### src/rtl/truth_table_sequencer.sv
// rtl/truth_table_sequencer.sv - self-test sweep of a 2-input basic-gate unit
// Drives (a,b) through 00..11, samples the seven gate outputs after a settle time and reports mismatches.
module truth_table_sequencer #(
   parameter int SETTLE_CYCLES = 2
) (
   input  logic       clk,
   input  logic       rst_n,
   input  logic       start,
   input  logic       abort,
   output logic       gate_a,
   output logic       gate_b,
   input  logic [6:0] obs,
   output logic       busy,
   output logic       row_valid,
   output logic [1:0] row_idx,
   output logic [6:0] row_err,
   output logic [6:0] fail_vec,
   output logic [2:0] first_fail,
   output logic       done,
   output logic       pass
);

   typedef enum logic [1:0] {IDLE, SETTLE, CHECK, DONE} state_t;

   localparam logic [3:0] CNT_LAST = 4'(SETTLE_CYCLES - 1);

   state_t     state;
   state_t     state_nxt;
   logic [1:0] row;
   logic [3:0] cnt;
   logic [6:0] exp_obs;
   logic [6:0] err;

   // Bit order matches obs: {xnor, xor, nor, nand, not_a, or, and}.
   assign exp_obs = {~(gate_a ^ gate_b), gate_a ^ gate_b, ~(gate_a | gate_b),
                     ~(gate_a & gate_b), ~gate_a, gate_a | gate_b, gate_a & gate_b};
   assign err     = obs ^ exp_obs;
   assign busy    = (state == SETTLE) || (state == CHECK);

   always_ff @(posedge clk or negedge rst_n) begin
      if (!rst_n) begin
         state <= IDLE;
      end else begin
         state <= state_nxt;
      end
   end

   always_comb begin
      state_nxt = state;
      case (state)
         IDLE: begin
            if (start && !abort) state_nxt = SETTLE;
         end
         SETTLE: begin
            if (abort)                 state_nxt = IDLE;
            else if (cnt == CNT_LAST)  state_nxt = CHECK;
         end
         CHECK: begin
            if (abort)                 state_nxt = IDLE;
            else if (row == 2'd3)      state_nxt = DONE;
            else                       state_nxt = SETTLE;
         end
         DONE: begin
            state_nxt = IDLE;
         end
         default: state_nxt = IDLE;
      endcase
   end

   always_ff @(posedge clk or negedge rst_n) begin
      if (!rst_n) begin
         gate_a     <= 1'b0;
         gate_b     <= 1'b0;
         row        <= 2'd0;
         cnt        <= 4'd0;
         row_valid  <= 1'b0;
         row_idx    <= 2'd0;
         row_err    <= 7'd0;
         fail_vec   <= 7'd0;
         first_fail <= 3'd0;
         done       <= 1'b0;
         pass       <= 1'b0;
      end else begin
         row_valid <= 1'b0;
         done      <= 1'b0;
         case (state)
            IDLE: begin
               if (start && !abort) begin
                  row        <= 2'd0;
                  gate_a     <= 1'b0;
                  gate_b     <= 1'b0;
                  cnt        <= 4'd0;
                  fail_vec   <= 7'd0;
                  first_fail <= 3'd0;
                  pass       <= 1'b0;
               end
            end
            SETTLE: begin
               if (abort) begin
                  gate_a <= 1'b0;
                  gate_b <= 1'b0;
                  pass   <= 1'b0;
               end else begin
                  cnt <= cnt + 4'd1;
               end
            end
            CHECK: begin
               if (abort) begin
                  gate_a <= 1'b0;
                  gate_b <= 1'b0;
                  pass   <= 1'b0;
               end else begin
                  row_valid <= 1'b1;
                  row_idx   <= row;
                  row_err   <= err;
                  fail_vec  <= fail_vec | err;
                  if (!first_fail[2] && (err != 7'd0)) first_fail <= {1'b1, row};
                  // Row 3 is the last; the counter stops there instead of wrapping.
                  if (row != 2'd3) begin
                     row              <= row + 2'd1;
                     {gate_a, gate_b} <= row + 2'd1;
                     cnt              <= 4'd0;
                  end
               end
            end
            DONE: begin
               done   <= 1'b1;
               pass   <= (fail_vec == 7'd0);
               gate_a <= 1'b0;
               gate_b <= 1'b0;
            end
            default: ;
         endcase
      end
   end

endmodule
### config.mk
export PLATFORM = asap7
export DESIGN_NAME = truth_table_sequencer
export DESIGN_NICKNAME = d
export VERILOG_FILES = /design/src/rtl/truth_table_sequencer.sv
export SDC_FILE = /design/constraint.sdc
export NUM_CORES = 1
export LEC_CHECK = 0
export ABC_AREA = 1
export BUFFER_PORTS_ARGS = -buffer_cell BUFx2_ASAP7_75t_R
export CELL_PAD_IN_SITES_DETAIL_PLACEMENT = 1
export CELL_PAD_IN_SITES_GLOBAL_PLACEMENT = 1
export CORE_MARGIN = 1
export CORE_UTILIZATION = 45
export CORNER = WC
export DETAILED_ROUTE_END_ITERATION = 12
export PLACE_DENSITY_LB_ADDON = 0.1
export RECOVER_POWER = 50
export SYNTH_ARGS = -nofsm -noshare
export SYNTH_HDL_FRONTEND = slang
export SYNTH_SLANG_ARGS = --single-unit
### constraint.sdc
# times in ps, capacitances in fF
create_clock -name clk -period 450 [get_ports clk]
set_clock_uncertainty 15 [all_clocks]
set_input_delay 67.5 -clock clk [delete_from_list [all_inputs] [get_ports clk]]
set_output_delay 67.5 -clock clk [all_outputs]
set_load 5 [all_outputs]
# --- After elaboration in Yosys (flattened, before gate mapping) ---
# Index checks and enable logic that the tools add are counted.
# Widths: inputs -> output; s select.
totals:
  reg_bits: 32
  input_bits: 11
  output_inout_bits: 25
  wordCells: 92
classes:
  add_sub_neg: 2
  eq_ne: 15
  mux: 34
  bitwise: 10
  reduce_logical: 19
ops:
  columns: ["op", "count"]
  rows:
  - ["$mux 2", 8]
  - ["$mux 4", 4]
  - ["$mux 7", 2]
  - ["$pmux 7 s2", 1]
  - ["$pmux 4 s3", 1]
  - ["$ne 2x2->1 const B", 5]
  - ["$mux 1", 9]
  - ["$mux 3", 3]
  - ["$pmux 1 s4", 2]
  - ["$pmux 2 s4", 1]
  - ["$reduce_and 4->1", 2]
  - ["$logic_not 7->1", 1]
  - ["$or 7x7->7", 1]
  - ["$reduce_bool 7->1", 1]
  - ["$xor 7x7->7", 1]
  - ["$eq 2x2->1 const B", 3]
  - ["$ne 2x1->1 const B", 3]
  - ["$ne 3x2->1 const B", 2]
  - ["$pmux 3 s2", 1]
  - ["$reduce_and 2->1", 3]
  - ["$reduce_and 3->1", 2]
  - ["$not 1->1", 5]
  - ["$reduce_and 5->1", 1]
  - ["$add 4x1->4 const B", 1]
  - ["15 further kinds", 17]

# --- Longest topological paths before layout ---
# Gate-level depths: netlist (run 1).
depth:
  ltp_word: 8
  depth_mapped: 10
  depth_no_buf: 9

# --- Worst setup path after synthesis (run 1) ---
# OpenSTA, ideal clock, no wires.
synth_timing:
  path_kind: "register to register"
  start: "register state[1]"
  end: "register cnt[1]"
  setup_ps: 35.4
  t_arrival_ps: 377.7
  required_time_ps: 399.6
  path_slack_ps: 21.8
  stages_incl_launch_ff: 8
  n_path_buf: 0
  synth_period_minus_slack_ps: 428.2
  cell_sequence: "DFFASRHQNx1 NAND2x1 NOR2x1 OR3x2 NOR2x2 INVx3 OR4x1 NAND2x2"
synth_between:
  elab_chain_len: 3
  elab_cells_between_ends: 10
  classes_between: "eq/ne (6); mux (1); reduce/logical (3)"
synth_rtl:
  columns: ["item", "line", "text"]
  rows:
  - ["start: declaration", "27", "state_t state;"]
  - ["start signal: assignment", "44", "state <= state_nxt;"]
  - ["$eq 2x2->1 (tied with other cells)", "86", "case (state)"]
  - ["$ne 2x1->1 (no line) (tied with other cells)", null, null]
  - ["$reduce_and 5->1 (no line)", null, null]
  - ["end signal: assignment", "104", "cnt <= cnt + 4'd1;"]
  - ["end: declaration", "30", "logic [3:0] cnt;"]
# Parallel ways exist; a longest one is shown, timed or not.
# A chain may end at the register's enable or synchronous reset.

# --- Final worst setup path (run 1) ---
layout_timing:
  start: "register gate_b"
  end: "register first_fail[1]"
layout_between:
  elab_chain_len: 7
  elab_cells_between_ends: 11
  classes_between: "eq/ne (1); bitwise (7); reduce/logical (3)"
layout_rtl:
  columns: ["item", "line", "text"]
  rows:
  - ["start: declaration", "11", "output logic gate_b,"]
  - ["start signal: assignment", "121", "{gate_a, gate_b} <= row + 2'd1;"]
  - ["$and 1x1->1 (tied with other cells)", "36", "~(gate_a & gate_b), ~gate_a, gate_a | gate_b, gate_a & gate_b};"]
  - ["$not 1->1, on equally long branches", "36, 35", null]
  - ["$xor 7x7->7 (*)", "37", "assign err = obs ^ exp_obs;"]
  - ["$reduce_bool 7->1 (*)", "117", "if (!first_fail[2] && (err != 7'd0)) first_fail <= {1'b1, row};"]
  - ["$logic_and 1x1->1 (*)", "117", null]
  - ["$ne 2x1->1 (no line) (*)", null, null]
  - ["$reduce_and 4->1 (no line) (*)", null, null]
  - ["end signal: assignment", "117", null]
  - ["end: declaration", "18", "output logic [2:0] first_fail,"]
# Every way passes the cells marked *; elsewhere a longest branch is shown, timed or not.

==> results of run 1 <==
-- worst max path at each step --
stage	startpoint	to	slack, ps
5_1_grt	gate_b	first_fail[1]	0.7
2_1_floorplan	state[1]	cnt[1]	22
6_report	gate_b	first_fail[1]	14
4_1_cts	state[1]	busy	2
3_3_place_gp	state[1]	cnt[1]	17
3_5_place_dp	state[1]	cnt[1]	14
-- through the flow --
| stage | hold slack (ps) | std cells | total power, W | instance area (um^2) | setup slack (ps) |
|---|---|---|---|---|---|
| after global routing | 13.0 | 325 | 0.000231 | 32.9 | 0.691 |
| after floorplan | 24.3 | 219 | 0.000156 | 27.6 | 21.8 |
| final | 10.1 | 325 | 0.000222 | 32.9 | 14.4 |
| after CTS | 11.0 | 323 | 0.000222 | 32.8 | 2.12 |
| after global placement | 68.5 | 313 | 0.000180 | 31.9 | 17.0 |
| after detailed placement | 69.6 | 313 | 0.000181 | 31.9 | 14.3 |
-- placed cells by master (no fill, tap or decap), types with 2 or more instances in the layout --
| master | netlist | routed |
|---|---|---|
| XOR2x2 | 3 | 3 |
| AND2x4 | 2 | 2 |
| NOR2x1 | 13 | 13 |
| XOR2x1 | 3 | 3 |
| TIEHIx1 | 1 | 32 |
| OR3x1 | 4 | 4 |
| OAI21x1 | 5 | 5 |
| AND3x1 | 2 | 2 |
| AND2x2 | 5 | 5 |
| DFFASRHQNx1 | 32 | 32 |
| INVx1 | 38 | 38 |
| AND4x1 | 2 | 2 |
| NAND2x1 | 13 | 13 |
| BUFx2 | 0 | 48 |
| AOI21x1 | 6 | 6 |
| NAND2x2 | 5 | 5 |
| INVx2 | 3 | 3 |
| OA21x2 | 11 | 11 |
| INVx4 | 2 | 2 |
| AO21x1 | 20 | 20 |
| BUFx3 | 1 | 3 |
| INVx3 | 1 | 2 |
| NOR2x2 | 5 | 5 |
| XNOR2x2 | 2 | 2 |
-- sequential cells by signal (all words and copies together), names as in the netlist, 2 cells and up --
signal,cells
cnt,4
first_fail,3
row_idx,2
row,2
row_err,7
fail_vec,7
state,2
-- kinds of logic (layout without fill, tap and decap cells) --
group,count (synthesis),in the layout,share of synthesized area
other,1,32,0.00166
buffers and inverters,47,97,0.0938
DFF,32,32,0.462
and+or+nand+nor,55,55,0.216
xor gates and xnor gates,9,9,0.0572
AOI/OAI and AO/OA,44,44,0.170
-- worst max-delay path: cells and delay by family, from the launching register on --
kind	cells	cell delay, ps
flops	1	135
compound gates	2	60
xor+xnor	1	53
simple gates	5	144
-- cells in the mapped netlist (all sizes together) (2+ instances only) --
| cell | number | share of area |
|---|---|---|
| OA21 | 11 | 0.043 |
| NOR2 | 18 | 0.071 |
| XNOR2 | 3 | 0.019 |
| AND2 | 7 | 0.028 |
| AND3 | 2 | 0.0067 |
| INV | 44 | 0.079 |
| NAND2 | 18 | 0.071 |
| DFFASRHQN | 32 | 0.46 |
| AND4 | 2 | 0.0078 |
| XOR2 | 6 | 0.038 |
| AO21 | 20 | 0.067 |
| OR3 | 5 | 0.017 |
| BUF | 3 | 0.014 |
| OAI21 | 5 | 0.022 |
| AOI21 | 6 | 0.027 |
-- report_power, final --
| part | leakage, nW | internal (W) | switching [W] |
|---|---|---|---|
| Clock | 11.0 | 0.0000186 | 0.0000226 |
| Combinational | 266 | 0.0000389 | 0.0000638 |
| Sequential | 63.8 | 0.0000691 | 0.00000819 |
| Total | 341 | 0.000127 | 0.0000946 |
-- area by class of cell --
class | instances | area (um^2)
clock buffers | 7 | 0.642
clock inverters | 1 | 0.0729
fillers | 460 | 24.6
inverters | 44 | 2.08
multi-input cells | 108 | 11.6
flip-flops and latches | 32 | 12.1
well taps | 56 | 1.63
tie cells | 32 | 1.40
repair buffers | 45 | 3.32
-- layer usage --
metal	vias up	wire length (um)
M4	28	35
M2	994	185
M3	72	265
M1	700	-
M7	-	0
M6	0	0
M5	0	20
-- what timing repair did --
item,in CTS,in global routing
hold buffers,0,0
setup buffers,2,2
resized for setup,1,1
pin swaps,0,1
setup endpoints to repair,1,2
==> results.md, run 1 <==
* CP Max Fanout at 5
* Number of synthesized register bits at 32
* M3 GRT Util at 0.161
* R2r setup slk at 14 ps
* Detail Route Antenna Nets at 0
* Asr flop ratio synth at 1.00
* Rows at 28
* Drt initial violations at 65
* Starting Density at 0.456
* Busiest grt layer: M3
* Crit end category: flop
* CTS tree: built
* R2R cell count at 8
* Seq/Total Area, Yosys at 0.462
* Setup_tns at 0 ps
* Vias in the first global route at 1868
* Number of buffer cells added on primary ports at 35
* Critical Path AT at 468 ps
* WL per Instance at 1.56 um
* Reg2reg start: gate_b
* Clock buffer depth at 2
* First-pass GRT wire length at 843 um
* Leakage power at 341 nW
* Mean Syn Cell Area at 0.140 um^2
* CP max-delay cell: DFFASRHQNx1
* Critical Path RT at 482 ps
* Slowest stage delay, CP at 135 ps
* Share of cells above drive strength 1 at 0.346
* Die ar. at 92.9 um^2
* DR vias at 1794
* Crit-path most repeated cell: NAND2x2
* Chip height at 9.64 um
* Hold Vio Cnt, Final at 0
* Setup violators final at 0
* FMAX at 2.30 GHz
* Clk Latency, worst-skew pair at 77 ps
* Routability-driven placement congestion ratio at 0.515
* Clock root cell: BUFx2
* Ant. Diodes at 0
* Mapped Cells at 188
* Pwr per Cell Area at 6730 mW/mm^2
* FF-to-FF End: first_fail[1]
* WL final at 506 um
* Die W at 9.64 um
* Crit Path Category: flop to flop
* Ys flop type: DFFASRHQNx1
* Crit start category: flop
* Dpl hpwl at 400 um
* Outcome: complete, no violations
* RSZ-0062 raised after global routing: no
* DRT Pass-1 Iters at 3
* Min cycle time layout at 436 ps
* Layout area overhead at 25.3%
* Fin crit share at 0.968
* Worst path cell trace: NAND2x2, XOR2x1, AND2x2, NAND2x1, OAI21x1, AOI21x1, NAND2x2, NAND2x2
* M4 Track Usage GR at 0.0263
* I/O pin cnt at 36
* Tot GR Track Use at 0.0739
* Num Clock Sinks at 32
* Total grt overflow at 0
* CTS Buf Count at 5
* MaxCap Viol Count at 0
* M2 Use GR at 0.148
* Synth Warn # at 1
* Synthesized area at 26.3 um^2
* DRC Markers at 0
* Vias per inst at 5.52
* Worst slew pin tran at 225 ps
* Distinct cells, synth at 31
* CORE AREA at 57.6 um^2
* VDD IR max at 1.70 mV
* Layout net count at 279
* H-tree Lvls at 2
* Core Util, Final at 0.572
* HP Class: primary input to asynchronous set/reset pin
* Pin count of the biggest net entering global routing at 33
* Slew headroom at 0.297
* Slew Limit Fails at 0
* Clk slew on worst S/H paths at 46 ps
No activity file was read; power rests on OpenSTA's default activity.
==> run 2, diff against run 1 <==
Settings changed: CORE_MARGIN 1 to 2, GPL_ROUTABILITY_DRIVEN set to 0, PLACE_DENSITY_LB_ADDON 0.1 to 0.05.
==> run 2 against run 1 <==
Net effect:
- sequential share of layout area decreased by 0.098 points
- global-route usage shrank 2.3 points
- sequential power is essentially flat
- wire length rose by 5.1%
- maximum frequency increased by 0.99%
- worst hold slack got worse by 4.0 ps
- critical endpoint is now cnt[1]
==> results.md, run 2 (same netlist as run 1, synthesis figures left out) <==
* Outcome: complete, no violations (unchanged)
* Clk slew on worst S/H paths at 49 ps (was 46 ps)
* Starting Density at 0.477 (was 0.456)
* Crit end category: flop (unchanged)
* Chip height at 11.6 um (was 9.64 um)
* Clk Latency, worst-skew pair at 76 ps (was 77 ps)
* Hold Vio Cnt, Final at 0 (unchanged)
* Core Util, Final at 0.599 (was 0.572)
* DR vias at 1808 (was 1794)
* Busiest grt layer: M3 (unchanged)
* Most frequent cells in the layout: 49 x BUFx2, 38 x INVx1, 32 x DFFASRHQNx1, 32 x TIEHIx1, 20 x AO21x1 (was 48 x BUFx2, 38 x INVx1, 32 x DFFASRHQNx1, 32 x TIEHIx1, 20 x AO21x1)
* HP Class: primary input to asynchronous set/reset pin (unchanged)
* Worst slew pin tran at 213 ps (was 225 ps)
* Layout net count at 280 (was 279)
* Fillers at 427 (was 460)
* VDD IR max at 1.30 mV (was 1.70 mV)
* Worst path cell trace: BUFx2, NAND2x1, NOR2x1, OR3x2, NOR2x2, INVx3, OR4x1, NAND2x2 (was NAND2x2, XOR2x1, AND2x2, NAND2x1, OAI21x1, AOI21x1, NAND2x2, NAND2x2)
* DRT Pass-1 Iters at 4 (was 3)
* RSZ-0062 raised after global routing: no (unchanged)
* Die ar. at 135 um^2 (was 92.9 um^2)
* CTS tree: built (unchanged)
* CP max-delay cell: DFFASRHQNx1 (unchanged)
* MaxCap Viol Count at 0 (unchanged)
* Ant. Diodes at 0 (unchanged)
* Detail Route Antenna Nets at 0 (unchanged)
* DRC Markers at 0 (unchanged)
* Area of the multi-input gates at 11.6 um^2 (unchanged)
* WL final at 532 um (was 506 um)
* Share of cells above drive strength 1 at 0.348 (was 0.346)
* Vias in the first global route at 1831 (was 1868)
* M2 Use GR at 0.105 (was 0.148)
* Final setup margin at 18.6 ps (was 14.4 ps)
* FMAX at 2.32 GHz (was 2.30 GHz)
* Crit Path Category: flop to flop (unchanged)
* M3 GRT Util at 0.108 (was 0.161)
* Critical path buffer and inverter count at 2 (was 0)
* Total Power at 0.000224 W (was 0.000222 W)
* Min cycle time layout at 431 ps (was 436 ps)
* First-pass GRT wire length at 894 um (was 843 um)
* Dpl ws at 15.7 ps (was 14.3 ps)
* Vias per inst at 5.58 (was 5.52)
* Dpl hpwl at 440 um (was 400 um)
* I/O pin cnt at 36 (unchanged)
* CORE AREA at 55.1 um^2 (was 57.6 um^2)
* Tot GR Track Use at 0.0508 (was 0.0739)
* Total grt overflow at 0 (unchanged)
* Pwr per Cell Area at 6790 mW/mm^2 (was 6730 mW/mm^2)
* Critical Path RT at 492 ps (was 482 ps)
* Most common cell after layout, fill and taps aside: BUFx2 (unchanged)
* Top flop regs: fail_vec (7), row_err (7), cnt (4) (unchanged)
* M3 WL at 272 um (was 265 um)
* Fin crit share at 0.959 (was 0.968)
* Slew Limit Fails at 0 (unchanged)
* Clock root cell: BUFx2 (unchanged)
* Drt initial violations at 44 (was 65)
* M4 wire len at 37 um (was 35 um)
* Die W at 11.6 um (was 9.64 um)
* Critical Path AT at 473 ps (was 468 ps)
* Post-CTS Hold Fix Bufs at 0 (unchanged)
* Clock buffer depth at 2 (unchanged)
* Layout area overhead at 25.6% (was 25.3%)
* Setup violators final at 0 (unchanged)
* Number of buffer cells added on primary ports at 35 (unchanged)
* Sequential Area at 12.1 um^2 (unchanged)
* Slew headroom at 0.335 (was 0.297)
* CTS Buf Count at 5 (unchanged)
* CP Max Fanout at 4 (was 5)
* Crit start category: flop (unchanged)
* Slowest stage delay, CP at 103 ps (was 135 ps)
* Top delay family on crit path: simple AND/OR/NAND/NOR gates (unchanged)
* Leakage power at 346 nW (was 341 nW)
* WL per Instance at 1.64 um (was 1.56 um)
* Rows at 27 (was 28)
* M2 wire length at 199 um (was 185 um)
* Num Clock Sinks at 32 (unchanged)
* Pin count of the biggest net entering global routing at 33 (unchanged)
* M4 Track Usage GR at 0.0170 (was 0.0263)
* Setup_tns at 0 ps (unchanged)
* H-tree Lvls at 2 (unchanged)
-- run 2: changes by cell type in the layout (fill, tap and decap cells not counted), sizes merged --
cell	before	now
BUF	52	53
-- run 2: routing by layer --
layer,part of all wire,vias up
M5,0.043,0
M4,0.070,26
M6,0,0
M3,0.51,88
M7,0,-
M2,0.37,990
M1,-,704
-- run 2: layout make-up --
type | instances | area share
well taps | 54 | 0.0477
repair buffers | 46 | 0.102
clock buffers | 7 | 0.0216
flip-flops and latches | 32 | 0.367
inverters | 44 | 0.0636
tie cells | 32 | 0.0424
clock inverters | 1 | 0.00221
multi-input cells | 108 | 0.352
-- run 2: report_power, final --
part / leakage, nW / total [W] / switching [W] / internal [W]
sequential: 63.8 / 0.0000776 / 0.00000837 / 0.0000691
combinational: 269 / 0.000103 / 0.0000642 / 0.0000385
clock: 12.4 / 0.0000436 / 0.0000223 / 0.0000213
total: 346 / 0.000224 / 0.0000948 / 0.000129
-- run 2: final timing paths --
| path | startpoint | endpoint | slack [ps] | cells after the start |
|---|---|---|---|---|
| worst max-delay path | state[0] | cnt[1] | 19 | 8 |
| worst min-delay path | rst_n | row_err[5] | 6 | 1 |
| worst max register to register | state[0] | cnt[1] | 19 | 8 |
| worst min register to register | row_idx[0] | row_idx[0] | 70 | 1 |
| max in group asynchronous | rst_n | gate_b | 359 | 1 |
| min in group clk | abort | state[0] | 20 | 3 |
-- run 2: metrics by stage --
stage	instance area, um^2	hold WS (ps)	instances
final	33.0	6.10	324
after global routing	33.0	9.57	324
after CTS	32.9	10.7	322
after floorplan	27.6	24.3	219
after global placement	31.9	68.7	312
after detailed placement	31.9	71.4	312
-- run 2: what timing repair did --
action | CTS | global route
setup buffers | 2 | 2
setup endpoints to repair | 1 | 1
pin swaps | 0 | 0
gates resized for setup | 1 | 2
==> run 3, diff against run 2 <==
Settings changed: ABC_AREA 1 to 0.
==> run 3 against run 2 <==
Net effect:
- non-clock buffer count decreased by 2
- largest cell class unchanged
- critical path depth down 2
- synthesized area grew 0.45%
- clock power is 10% lower
- maximum frequency fell by 0.98%
- sequential share of layout area increased by 0.66 points
- total power increased by 12%
- wire length increased by 2.4%
- core utilization decreased by 1.1 points
- critical endpoint is now row[0]
- count of clock-buffer cells in the layout stayed put
- sequential power increased by 19%
- global-route usage about the same
==> results.md, run 3 <==
* CP max-delay cell: DFFASRHQNx1 (unchanged)
* Most common cell after layout, fill and taps aside: BUFx2 (unchanged)
* WL final at 545 um (was 532 um)
* Drt initial violations at 69 (was 44)
* Worst path cell trace: BUFx3, OR3x2, INVx4, BUFx3, AO21x1, AO21x1 (was BUFx2, NAND2x1, NOR2x1, OR3x2, NOR2x2, INVx3, OR4x1, NAND2x2)
* DRC Markers at 0 (unchanged)
* Die W at 11.7 um (was 11.6 um)
* Clk slew on worst S/H paths at 47 ps (was 49 ps)
* Crit Path Category: flop to flop (unchanged)
* Setup violators final at 0 (unchanged)
* Seq/Total Area, Yosys at 0.460 (was 0.462)
* Number of synthesized register bits at 32 (unchanged)
* Pin count of the biggest net entering global routing at 33 (unchanged)
* Hold Vio Cnt, Final at 0 (unchanged)
* Most common cell in the netlist: INVx1 (unchanged)
* CTS tree: built (unchanged)
* Dpl ws at 37.8 ps (was 15.7 ps)
* Pwr per Cell Area at 7730 mW/mm^2 (was 6790 mW/mm^2)
* Starting Density at 0.479 (was 0.477)
* Die ar. at 136 um^2 (was 135 um^2)
* Crit end category: flop (unchanged)
* Asr flop ratio synth at 1.00 (unchanged)
* Min cycle time layout at 436 ps (was 431 ps)
* Synthesized area at 26.4 um^2 (was 26.3 um^2)
* Synth cell count leaders: 37 x INVx1, 32 x DFFASRHQNx1, 12 x OA21x2 (was 38 x INVx1, 32 x DFFASRHQNx1, 20 x AO21x1, 13 x NAND2x1, 13 x NOR2x1)
* DRT Pass-1 Iters at 2 (was 4)
* Clock root cell: BUFx2 (unchanged)
* Fillers at 445 (was 427)
* I/O pin cnt at 36 (unchanged)
* CP Max Fanout at 12 (was 4)
* Layout net count at 272 (was 280)
* Synth Warn # at 1 (unchanged)
* Worst slew pin tran at 224 ps (was 213 ps)
* M2 wire length at 229 um (was 199 um)
* H-tree Lvls at 2 (unchanged)
* Clock buffer depth at 2 (unchanged)
* Leakage power at 334 nW (was 346 nW)
* Post-CTS setup buffer count at 0 (was 2)
* Clk Latency, worst-skew pair at 75 ps (was 76 ps)
* HP Class: primary input to asynchronous set/reset pin (unchanged)
* Share of cells above drive strength 1 at 0.375 (was 0.348)
* Ant. Diodes at 0 (unchanged)
* Vias per inst at 5.88 (was 5.58)
* M3 WL at 252 um (was 272 um)
* Setup_tns at 0 ps (unchanged)
* DR vias at 1851 (was 1808)
* Critical path buffer and inverter count at 3 (was 2)
* Tot GR Track Use at 0.0507 (was 0.0508)
* Chip height at 11.7 um (was 11.6 um)
* Layout area overhead at 22.9% (was 25.6%)
* CTS Buf Count at 5 (unchanged)
* Slew headroom at 0.300 (was 0.335)
* Top flop regs: fail_vec (7), row_err (7), cnt (4) (unchanged)
* Detail Route Antenna Nets at 0 (unchanged)
* Compound-Gate Fraction of Synth Area at 0.178 (was 0.170)
* Mapped Cells at 187 (was 188)
* Slew Limit Fails at 0 (unchanged)
* M4 wire len at 50 um (was 37 um)
* Crit start category: flop (unchanged)
* Combinational family with the most area after synthesis: simple AND/OR/NAND/NOR gates (unchanged)
* Synth top area share at 0.460 (was 0.462)
* Rows at 27 (unchanged)
* Critical Path RT at 481 ps (was 492 ps)
* Num Clock Sinks at 32 (unchanged)
* Top delay family on crit path: buffers and inverters (was simple AND/OR/NAND/NOR gates)
* Post-CTS Hold Fix Bufs at 0 (unchanged)
* WL per Instance at 1.73 um (was 1.64 um)
* Total grt overflow at 0 (unchanged)
* Core Util, Final at 0.588 (was 0.599)
* Fin crit share at 0.968 (was 0.959)
* FMAX at 2.30 GHz (was 2.32 GHz)
* Simple-Gate Fraction of Synth Area at 0.183 (was 0.216)
* XOR/XNOR Fraction of Synth Area at 0.0729 (was 0.0572)
* Slowest stage delay, CP at 118 ps (was 103 ps)
* Number of buffer cells added on primary ports at 35 (unchanged)
* Area share of fa/ha/maj cells after synthesis at 0.00497 (was 0)
* CORE AREA at 55.1 um^2 (unchanged)
* RSZ-0062 raised after global routing: no (unchanged)
* Most frequent cells in the layout: 48 x BUFx2, 37 x INVx1, 32 x DFFASRHQNx1, 32 x TIEHIx1, 12 x OA21x2 (was 49 x BUFx2, 38 x INVx1, 32 x DFFASRHQNx1, 32 x TIEHIx1, 20 x AO21x1)
* Ranking of synthesized cells by area: DFFASRHQNx1 46%, INVx1 6.1%, XNOR2x2 6.1% (was DFFASRHQNx1 46%, AO21x1 6.7%, INVx1 6.3%)
* Vias in the first global route at 1740 (was 1831)
* Post-CTS sizing at 0 (was 1)
* Ys flop type: DFFASRHQNx1 (unchanged)
* Mean Syn Cell Area at 0.141 um^2 (was 0.140 um^2)
* MaxCap Viol Count at 0 (unchanged)
* Distinct cells, synth at 35 (was 31)
* First-pass GRT wire length at 892 um (was 894 um)
* Critical Path AT at 467 ps (was 473 ps)
* Cell taking the most area after synthesis: DFFASRHQNx1 (unchanged)
* VDD IR max at 1.29 mV (was 1.30 mV)
* Dpl hpwl at 433 um (was 440 um)
* Final setup margin at 14.4 ps (was 18.6 ps)
* Outcome: complete, no violations (unchanged)
run 3: layer usage:
layer / global-route usage / up-vias / share of wire
M5: 0.0142 / 0 / 0.026
M3: 0.0945 / 78 / 0.46
M6: 0 / 0 / 0
M4: 0.0261 / 20 / 0.092
M1: - / 711 / -
M2: 0.113 / 1042 / 0.42
M7: 0 / - / 0
run 3: through the flow:
stage | power, W | instance area (um^2) | cells | hold slack, ps
floorplan | 0.000188 | 27.7 | 218 | 24.3
global placement | 0.000213 | 31.6 | 306 | 68.3
detailed placement | 0.000214 | 31.6 | 306 | 68.9
CTS | 0.000252 | 32.3 | 313 | 11.0
global route | 0.000262 | 32.4 | 315 | 8.84
finish | 0.000251 | 32.4 | 315 | 5.09
run 3: layout make-up:
cell class                 count  area, um^2  share of cell area
clock buffer                   7       0.642              0.0198
tie                           32        1.40              0.0432
inverter                      40        1.84              0.0567
multi-input combinational    106        11.6               0.358
tap                           54        1.57              0.0486
sequential                    32        12.1               0.374
timing repair buffer          44        3.24              0.0998
run 3: cell families after synthesis:
logic type / Yosys count
AND/OR/NAND/NOR: 52
other: 1
buffers and inverters: 48
XOR/XNOR: 12
flip-flops: 32
AO/OA/AOI/OAI: 41
adder cells (fa/ha/maj): 1
run 3: final timing paths:
path / slack, ps / end / cells after the start / start
setup / recovery: 14 / row[0] / 6 / state[1]
hold / removal: 5 / row_valid / 1 / rst_n
setup reg to reg: 14 / row[0] / 6 / state[1]
hold reg to reg: 66 / row_err[3] / 1 / row_err[3]
max in group asynchronous: 353 / cnt[2] / 1 / rst_n
min in group clk: 20 / state[0] / 3 / abort
run 3: power breakdown:
group          switching [W]  leakage (nW)  total (W)  internal (W)
logic              0.0000673           259   0.000119     0.0000516
registers          0.0000135          65.9  0.0000923     0.0000787
clock network      0.0000213          9.90  0.0000391     0.0000178
total               0.000102           334   0.000251      0.000148
